$ cat src/rtl/pong_pkg.sv
// pong_pkg: shared FSM state type, datapath widths and playfield edge constants
// for the pong game sequencer.
package pong_pkg;
  typedef enum logic [2:0] {IDLE, SERVE, PLAY, POINT, OVER} state_e;
  localparam int POS_W = 4;
  localparam int SPEED_W = 5;
  localparam logic [POS_W-1:0] X_LEFT = 4'd0;
  localparam logic [POS_W-1:0] X_RIGHT = 4'd15;
  function automatic logic [POS_W:0] abs_diff(input logic [POS_W-1:0] a, input logic [POS_W-1:0] b);
    return a >= b ? {1'b0, a} - {1'b0, b} : {1'b0, b} - {1'b0, a};
  endfunction
endpackage

$ cat src/rtl/rally_ctrl_pause_timer.sv
// pause_timer: loadable down-counter; done is high while enabled and the count
// has reached zero.
module pause_timer #(
  parameter int W = 11
) (
  input  logic         clk,
  input  logic         reset,
  input  logic         load,
  input  logic         en,
  input  logic [W-1:0] load_val,
  output logic         done
);
  logic [W-1:0] cnt_q;
  always_ff @(posedge clk)
    if (reset) cnt_q <= '0;
    else if (load) cnt_q <= load_val;
    else if (cnt_q != '0) cnt_q <= cnt_q - 1'b1;
  assign done = en && cnt_q == '0;
endmodule

$ cat src/rtl/rally_ctrl.sv
// rally_ctrl: pong game sequencer: serve, hit/miss, scoring, pauses, ball control.
// Define RALLY_SPEED_RAMP_EN to ramp ball speed with paddle hits.
module rally_ctrl
  import pong_pkg::*;
#(
  parameter int START_SPEED   = 4,
  parameter int MAX_SPEED     = 15,
  parameter int HITS_PER_STEP = 4,
  parameter int SERVE_HOLD    = 1000,
  parameter int POINT_PAUSE   = 2000,
  parameter int WIN_SCORE     = 9,
  parameter int PADDLE_HALF   = 1
) (
  input  logic                      clk,
  input  logic                      reset,
  input  logic                      serve,
  input  logic [POS_W-1:0]          paddle_l,
  input  logic [POS_W-1:0]          paddle_r,
  input  logic [POS_W-1:0]          ball_x,
  input  logic [POS_W-1:0]          ball_y,
  output logic                      ball_reset,
  output logic signed [SPEED_W-1:0] ball_speed,
  output logic [POS_W-1:0]          score_l,
  output logic [POS_W-1:0]          score_r,
  output logic                      game_over,
  output logic [2:0]                state
);
  localparam int PMAX = SERVE_HOLD > POINT_PAUSE ? SERVE_HOLD : POINT_PAUSE;
  localparam int TW = PMAX > 1 ? $clog2(PMAX) : 1;
  localparam logic signed [SPEED_W-1:0] START = SPEED_W'(START_SPEED);

  if (MAX_SPEED < START_SPEED || MAX_SPEED > 15 || HITS_PER_STEP < 1) begin : g_bad_param
    $error("rally_ctrl: invalid speed parameters");
  end

  state_e state_q, state_d;
  logic [POS_W-1:0] prev_x_q, score_l_q, score_l_d, score_r_q, score_r_d;
  logic serve_dir_q, serve_dir_d, ball_reset_q, ball_reset_d, game_over_q, game_over_d;
  logic signed [SPEED_W-1:0] speed_q, speed_d, serve_speed;
  logic ev_l, ev_r, miss_l, miss_r, win, restart, serve_in, t_load, t_done;
  logic [TW-1:0] t_val;

  // Events fire only on arrival at an edge column; staying there does not re-fire.
  assign ev_l = state_q == PLAY && ball_x == X_LEFT && prev_x_q != X_LEFT;
  assign ev_r = state_q == PLAY && ball_x == X_RIGHT && prev_x_q != X_RIGHT;
  assign miss_l = ev_l && abs_diff(ball_y, paddle_l) > (POS_W+1)'(PADDLE_HALF);
  assign miss_r = ev_r && abs_diff(ball_y, paddle_r) > (POS_W+1)'(PADDLE_HALF);
  assign win = score_l_d == POS_W'(WIN_SCORE) || score_r_d == POS_W'(WIN_SCORE);
  assign restart = state_q == OVER && serve;
  assign serve_in = state_d == SERVE && state_q != SERVE;
  assign t_load = serve_in || (state_d == POINT && state_q != POINT);
  assign t_val = state_d == SERVE ? TW'(SERVE_HOLD - 1) : TW'(POINT_PAUSE - 1);

  pause_timer #(.W(TW)) u_timer (
    .clk(clk),
    .reset(reset),
    .load(t_load),
    .en(state_q == SERVE || state_q == POINT),
    .load_val(t_val),
    .done(t_done)
  );

  always_ff @(posedge clk) state_q <= reset ? IDLE : state_d;

  always_comb begin
    state_d = state_q;
    case (state_q)
      IDLE:    state_d = serve ? SERVE : IDLE;
      SERVE:   state_d = t_done ? PLAY : SERVE;
      PLAY:    state_d = !(miss_l || miss_r) ? PLAY : win ? OVER : POINT;
      POINT:   state_d = t_done ? SERVE : POINT;
      OVER:    state_d = serve ? SERVE : OVER;
      default: state_d = IDLE;
    endcase
  end

  always_comb begin
    score_l_d = restart ? '0 : score_l_q + POS_W'(miss_r);
    score_r_d = restart ? '0 : score_r_q + POS_W'(miss_l);
    serve_dir_d = (restart || miss_l) ? 1'b0 : miss_r ? 1'b1 : serve_dir_q;
    serve_speed = serve_dir_d ? -START : START;
    ball_reset_d = state_d != PLAY;
    game_over_d = state_d == OVER;
  end

`ifdef RALLY_SPEED_RAMP_EN
  localparam int HW = HITS_PER_STEP > 1 ? $clog2(HITS_PER_STEP) : 1;
  logic [HW-1:0] hit_cnt_q, hit_cnt_d;
  logic [SPEED_W-1:0] mag;
  logic hit, step;
  assign hit = (ev_l || ev_r) && !(miss_l || miss_r);
  assign step = hit && hit_cnt_q == HW'(HITS_PER_STEP - 1);
  assign mag = speed_q[SPEED_W-1] ? SPEED_W'(-speed_q) : SPEED_W'(speed_q);
  // The ball reflects itself, so a step only grows the magnitude and keeps the sign.
  always_comb begin
    hit_cnt_d = (miss_l || miss_r || step) ? '0 : hit_cnt_q + HW'(hit);
    speed_d = serve_in ? serve_speed
            : !(step && mag < SPEED_W'(MAX_SPEED)) ? speed_q
            : speed_q[SPEED_W-1] ? speed_q - SPEED_W'(1) : speed_q + SPEED_W'(1);
  end
  always_ff @(posedge clk) hit_cnt_q <= reset ? '0 : hit_cnt_d;
`else
  assign speed_d = serve_in ? serve_speed : speed_q;
`endif

  always_ff @(posedge clk)
    if (reset) begin
      prev_x_q <= POS_W'(8);
      score_l_q <= '0;
      score_r_q <= '0;
      serve_dir_q <= 1'b0;
      speed_q <= START;
      ball_reset_q <= 1'b1;
      game_over_q <= 1'b0;
    end else begin
      prev_x_q <= ball_x;
      score_l_q <= score_l_d;
      score_r_q <= score_r_d;
      serve_dir_q <= serve_dir_d;
      speed_q <= speed_d;
      ball_reset_q <= ball_reset_d;
      game_over_q <= game_over_d;
    end

  assign ball_reset = ball_reset_q;
  assign ball_speed = speed_q;
  assign score_l = score_l_q;
  assign score_r = score_r_q;
  assign game_over = game_over_q;
  assign state = state_q;
endmodule
$ cat config.mk
export PLATFORM = ihp-sg13g2
export DESIGN_NAME = rally_ctrl
export DESIGN_NICKNAME = d
export VERILOG_FILES = /design/src/rtl/pong_pkg.sv /design/src/rtl/rally_ctrl_pause_timer.sv /design/src/rtl/rally_ctrl.sv
export SDC_FILE = /design/constraint.sdc
export NUM_CORES = 1
export LEC_CHECK = 0
export ABC_AREA = 1
export BUFFER_PORTS_ARGS = -buffer_cell sg13g2_buf_4
export CAP_MARGIN = 20
export CORE_MARGIN = 30
export CORE_UTILIZATION = 55
export CTS_CLUSTER_SIZE = 4
export DETAILED_ROUTE_END_ITERATION = 8
export GPL_TIMING_DRIVEN = 0
export PLACE_DENSITY = 0.85
export SYNTH_ARGS = -nofsm -noshare
export SYNTH_HDL_FRONTEND = slang
export SYNTH_SLANG_ARGS = --single-unit
$ cat constraint.sdc
create_clock -name clk -period 2.9 [get_ports clk]
set_clock_uncertainty 0.1 [all_clocks]
set_input_delay 0.87 -clock clk [delete_from_list [all_inputs] [get_ports clk]]
set_output_delay 0.87 -clock clk [all_outputs]
set_load 0.05 [all_outputs]
==> results of run 1 <==
## power groups by stage
stage / clock network, mW / logic, mW / registers [mW]
3_5_place_dp: 0 / 0.303 / 0.666
4_1_cts: 0.220 / 0.306 / 0.660
5_1_grt: 0.237 / 0.350 / 0.665
2_1_floorplan: 0 / 0.209 / 0.680
6_report: 0.214 / 0.316 / 0.660
3_3_place_gp: 0 / 0.295 / 0.664
## kinds of logic (layout without fill, tap and decap cells)
kind of cell              count (synthesis)  in the layout
and+or+nand+nor                         125            125
buffers and inverters                    43             96
AOI/OAI and AO/OA                        35             35
DFF                                      29             29
xor gates and xnor gates                  9              9
other                                     2             32
## stage by stage
stage	TNS (ns)	cells	setup slack (ns)	util
after floorplan	0	273	0.332	-
after global placement	0	306	0.0178	0.683
after detailed placement	-0.0774	308	-0.0478	0.686
after CTS	0	320	0.174	0.711
after global routing	-0.00800	326	-0.00580	0.720
final	0	326	0.190	0.720
## repair_timing
| item | in CTS | in global routing |
|---|---|---|
| setup buffers | 0 | 6 |
| endpoints found under the setup margin | 0 | 2 |
| gates resized for setup | 0 | 1 |
## worst reg2reg max path, stage delays in order, from the launching register on
cell	delay (ns)
dfrbpq_1	0.20
nor2_2	0.08
nand2b_1	0.11
nor3_1	0.12
inv_1	0.08
nor2_1	0.07
inv_1	0.07
nor2_2	0.07
nand2_1	0.08
nor2_1	0.11
nand2b_2	0.09
nor2_2	0.16
nand2_1	0.08
a22oi_1	0.13
a21oi_2	0.09
nand2_2	0.08
inv_4	0.04
nor2_2	0.13
buf_2	0.12
a21oi_1	0.06
## cell type report
type	count	area, µm²
flip-flops and latches	29	1420
multi-input cells	169	1550
repair buffers	41	539
fillers	291	1610
clock inverters	3	16.3
clock buffers	9	131
inverters	35	200
plain buffers	8	65.3
tie cells	32	232
## cell usage in the layout (no fill, tap or decap)
master | synthesis | routed
nand3b_1 | 1 | 1
nor2b_1 | 7 | 7
tiehi | 1 | 30
dfrbpq_1 | 29 | 29
nand3_1 | 14 | 14
o21ai_1 | 7 | 7
nor3_1 | 10 | 9
nand2b_1 | 5 | 5
nor2b_2 | 3 | 3
nand4_1 | 4 | 4
nand2b_2 | 1 | 1
xor2_1 | 2 | 2
nor4_1 | 1 | 1
xnor2_1 | 7 | 7
buf_1 | 7 | 14
a21oi_2 | 2 | 2
inv_1 | 32 | 35
nor2_1 | 30 | 30
a21o_1 | 2 | 2
nor3_2 | 1 | 2
a22oi_1 | 2 | 2
inv_2 | 2 | 2
buf_4 | 1 | 43
nand2_1 | 37 | 37
tielo | 1 | 2
a221oi_1 | 1 | 1
inv_4 | 1 | 1
a21oi_1 | 21 | 21
buf_2 | 0 | 1
nor2_2 | 6 | 6
nand2_2 | 5 | 5
## final timing paths
check                      to
max          u_timer.cnt_q[7]
min          u_timer.cnt_q[9]
max reg2reg  u_timer.cnt_q[7]
min reg2reg  u_timer.cnt_q[9]
## metal layers
layer	routed length, µm	share of wire	vias to the layer above	GRT usage
Metal3	2890	0.46	28	0.0746
Metal5	0	0	-	0
Metal4	171	0.027	0	0.000712
Metal1	-	-	925	-
Metal2	3260	0.52	733	0.117
## state kept, by name, indices dropped and copies added (netlist names)
register / cells
ball_reset: 1
prev_x_q: 4
state: 3
score_l: 4
ball_speed: 1
serve_dir_q: 1
score_r: 4
u_timer.cnt_q: 11
==> flow_summary.json, run 1 <==
{
  "combPwrFrac": 0.266,
  "critPathLaunchType": "input port",
  "antenna_found_initial": 0,
  "clk_pin_slew_ns": 0.04,
  "r2r_start": "u_timer.cnt_q[1]",
  "holdBufCountCts": 0,
  "track_usage": 0.0470,
  "fin_nets": 344,
  "area_growth_pct": 28.1,
  "port_buffers": 33,
  "cts.sinks": 29,
  "endpoint_kind": "flop",
  "drc": 0,
  "outcome": "completed",
  "cp_slowest_cell": "nand3_1",
  "reg2reg_depth": 19,
  "yosys_warnings": 1,
  "p_clk_frac": 0.180,
  "fanout_violations": 0,
  "ios": 37,
  "ys_ff_latch": 29,
  "synth_top_area_cell": "dfrbpq_1",
  "wl_per_cell_um": 19.4,
  "worstHoldStart": "u_timer.cnt_q[9]",
  "synth.cell_area_um2": 3240,
  "ys_types": 30,
  "setup_viol": 0,
  "postRouteAntennaNets": 0,
  "grt_max_degree": 9,
  "drtIter0Drc": 119,
  "synthXorXnorAreaFrac": 0.0403,
  "cts_max_path_buffers": 2,
  "cp_cell_sequence": "buf_4, inv_2, nor2_1, o21ai_1, nand3_1, nand2_2, nor2b_1, nor2_1, xor2_1, nand2_2, nand3_1, nand2_1, nor2_2, nand2_2, nand3_1, buf_4, a21oi_2, nand2_2, inv_4, nor2_2, buf_2, a21oi_1",
  "crit_required_ns": 2.89,
  "crit_path_start": "ball_y[2]",
  "synth_most_common_cell": "nand2_1",
  "cpMostUsedCell": "nand2_2",
  "synth_area_leaders": "dfrbpq_1 (44%), nand2_1 (8.3%), nor2_1 (6.7%)",
  "switching_share": 0.260,
  "dpl_cell_area_um2": 3960,
  "synth_ff_type": "dfrbpq_1",
  "slew_headroom": 0.901,
  "dieWidth_um": 137,
  "crit_cells": 22,
  "tap_cells": 0,
  "synth.avg_cell_area_um2": 13.4,
  "grt_pass1_vias": 1673,
  "drv_cap": 0,
  "synth_common_cells": "nand2_1 (37), inv_1 (32), nor2_1 (30)",
  "p_leak_nw": 123,
  "ir_drop_uv": 2650,
  "finalHoldViolCount": 0,
  "p_int_mw": 0.881,
  "critPathMaxFanout": 7,
  "drt_first_pass_iters": 4,
  "clk-insertion-delay-late_ns": 0.21,
  "slew_viol_final": 0,
  "timing_worst_setup_path_type": "in -> reg",
  "synth-simple-area-share": 0.329,
  "dieArea_um2": 18700,
  "gp_congestion": 0.505,
  "htree_levels": 3,
  "fin_crit_sh": 0.935,
  "via_count": 1686,
  "initial_core_util": 0.562,
  "worstMarginPinSlew_ns": 0.249,
  "synth_comb_area_leader": "simple AND/OR/NAND/NOR gates",
  "final_cell_area_um2": 4150,
  "routed_wl_um": 6320,
  "max_stage_delay_ns": 0.18,
  "grt-ovfl-total": 0,
  "std_cell_rows": 20,
  "synth_compound_area_frac": 0.106,
  "cp_top_family": "simple AND/OR/NAND/NOR gates",
  "drive_gt1_frac": 0.202,
  "grt_pass1_wl_um": 10100,
  "synth.mux.area_fraction": 0,
  "min_period_ns": 2.71,
  "dp_hpwl_um": 5160,
  "synth-seq-area-share": 0.438,
  "p_sw_mw": 0.310,
  "hold_path_depth": 2,
  "finalPower_mw": 1.19,
  "synthCells": 243,
  "cts_buffers": 9,
  "path_buf_inv": 5,
  "holdWs_ns": 0.222,
  "fmax_mhz": 369,
  "hold_path_class": "reg -> reg",
  "die_y_um": 137,
  "p_seq_frac": 0.555,
  "clockRootBuffer": "buf_4",
  "powerDensity_nw_per_um2": 287,
  "via_per_inst": 5.17,
  "reg2reg_slack_ns": 0.72,
  "cts_tree": "built",
  "synth.top_cell.area_share": 0.438,
  "arrival_ns": 2.70,
  "diodes": 0,
  "core_um2": 5770
}
Power figures use the tool's default switching activity.
==> run 2, diff against run 1 <==
Settings changed: RECOVER_POWER set to 25.
==> run 2 against run 1 <==
Flip-flop and latch count unchanged. Critical endpoint unchanged. Die area stayed put. Hold slack lost 0.00081 ns. Clock power about the same. Critical path type unchanged. Sequential power about the same. First-iteration DRC count is 37% lower. Worst setup slack improved by 0.0023 ns. Critical path depth unchanged. Utilization fell by 0.88 points. Wire length about the same.
==> flow_summary.json, run 2 (same netlist as run 1, synthesis figures left out) <==
{
  "setup_tns_ns": 0,
  "clk-insertion-delay-late_ns": 0.21,
  "cts_tree": "built",
  "slew_viol_final": 0,
  "fillCellCount": 298,
  "largest_reg_flops": 11,
  "metal3_length_um": 2880,
  "grt_max_degree": 9,
  "dp.cells": 308,
  "track_usage": 0.0470,
  "p_leak_nw": 123,
  "finalPower_mw": 1.19,
  "initial_core_util": 0.562,
  "crit_required_ns": 2.89,
  "clk_pin_slew_ns": 0.04,
  "hold_path_class": "reg -> reg",
  "wl_metal4_um": 175,
  "final_common_cell": "nand2_1",
  "via_count": 1690,
  "multi_input_area_um2": 1550,
  "grt_pass1_vias": 1673,
  "drive_gt1_frac": 0.178,
  "wl_per_cell_um": 19.4,
  "hold_path_depth": 2,
  "final_util": 0.711,
  "arrival_ns": 2.70,
  "ios": 37,
  "antenna_found_initial": 0,
  "fin_ws_ns": 0.192,
  "grt_pass1_wl_um": 10100,
  "endpoint_kind": "flop",
  "routed_wl_um": 6320,
  "tap_cells": 0,
  "std_cell_rows": 20,
  "port_buffers": 33,
  "postRouteAntennaNets": 0,
  "grt.busiest_layer": "Metal2",
  "dieArea_um2": 18700,
  "powerDensity_nw_per_um2": 290,
  "regMostFlops": "u_timer.cnt_q",
  "use_metal2": 0.117,
  "cts_max_path_buffers": 2,
  "ir_drop_uv": 2650,
  "finalHoldViolCount": 0,
  "setup_viol": 0,
  "cts.sinks": 29,
  "die_y_um": 137,
  "final-seq-area_um2": 1420,
  "min_period_ns": 2.71,
  "worstMarginPinSlew_ns": 0.249,
  "drc": 0,
  "stdcell_count": 326,
  "fin_nets": 344,
  "htree_levels": 3,
  "core_um2": 5770,
  "post-place-ws_ns": -0.0478,
  "slew_headroom": 0.901,
  "holdBufCountCts": 0,
  "fin_crit_sh": 0.934,
  "grt-ovfl-total": 0,
  "grt_use_metal3": 0.0746,
  "dieWidth_um": 137,
  "fanout_violations": 0,
  "metal4_usage": 0.000712,
  "critPathLaunchType": "input port",
  "reg2reg_depth": 19,
  "drv_cap": 0,
  "drtIter0Drc": 75,
  "outcome": "completed",
  "via_per_inst": 5.18,
  "drt_first_pass_iters": 4,
  "diodes": 0,
  "critPathMaxFanout": 7,
  "gp_congestion": 0.505,
  "timing_worst_setup_path_type": "in -> reg",
  "clockRootBuffer": "buf_4",
  "fmax_mhz": 369,
  "drt-metal2-wl_um": 3260,
  "final_cell_mix": "nand2_1 (37), inv_1 (35), buf_4 (35), nor2_1 (30), tiehi (30)",
  "area_growth_pct": 26.5,
  "dp_hpwl_um": 5160,
  "cts_buffers": 9
}
-- run 2: worst paths after layout --
kind	from	end	slack, ns
worst max-delay path	ball_y[2]	u_timer.cnt_q[7]	0.19
worst min-delay path	u_timer.cnt_q[9]	u_timer.cnt_q[9]	0.22
worst max register to register	u_timer.cnt_q[1]	u_timer.cnt_q[7]	0.72
worst min register to register	u_timer.cnt_q[9]	u_timer.cnt_q[9]	0.22
-- run 2: layout make-up --
class                      count  share of cell area
clock inverter                 3             0.00398
buffer                         8              0.0159
inverter                      35              0.0486
multi-input combinational    169               0.378
clock buffer                   9              0.0318
tie                           32              0.0566
timing repair buffer          41               0.119
sequential                    29               0.346
-- run 2: worst max-delay path: stages --
cell and delay (ns):
buf_4 0.07, inv_2 0.04, nor2_1 0.05, o21ai_1 0.13, nand3_1 0.18, nand2_2 0.06, nor2b_1 0.04, nor2_1 0.08
xor2_1 0.14, nand2_2 0.07, nand3_1 0.08, nand2_1 0.10, nor2_2 0.07, nand2_2 0.05, nand3_1 0.05, buf_4 0.12
a21oi_2 0.06, nand2_2 0.08, inv_4 0.04, nor2_2 0.13, buf_2 0.12, a21oi_1 0.06
-- run 2: through the flow --
step | cell area [µm²] | hold slack (ns)
after detailed placement | 3960 | 0.208
after global placement | 3940 | 0.198
after CTS | 4100 | 0.219
after global routing | 4100 | 0.241
after floorplan | 3460 | 0.183
final | 4100 | 0.222
-- run 2: what timing repair did --
action,CTS,global route
gates resized for setup,0,1
setup endpoints to repair,0,2
setup buffers,0,6
-- run 2: per-layer routing --
layer   vias to the layer above  share of wire
Metal5                        -              0
Metal4                        0          0.028
Metal3                       31           0.46
Metal2                      735           0.52
Metal1                      924              -
-- run 2: report_power, final --
| group | internal, mW | switching, mW |
|---|---|---|
| clock network | 0.116 | 0.0976 |
| logic | 0.130 | 0.185 |
| registers | 0.634 | 0.0264 |
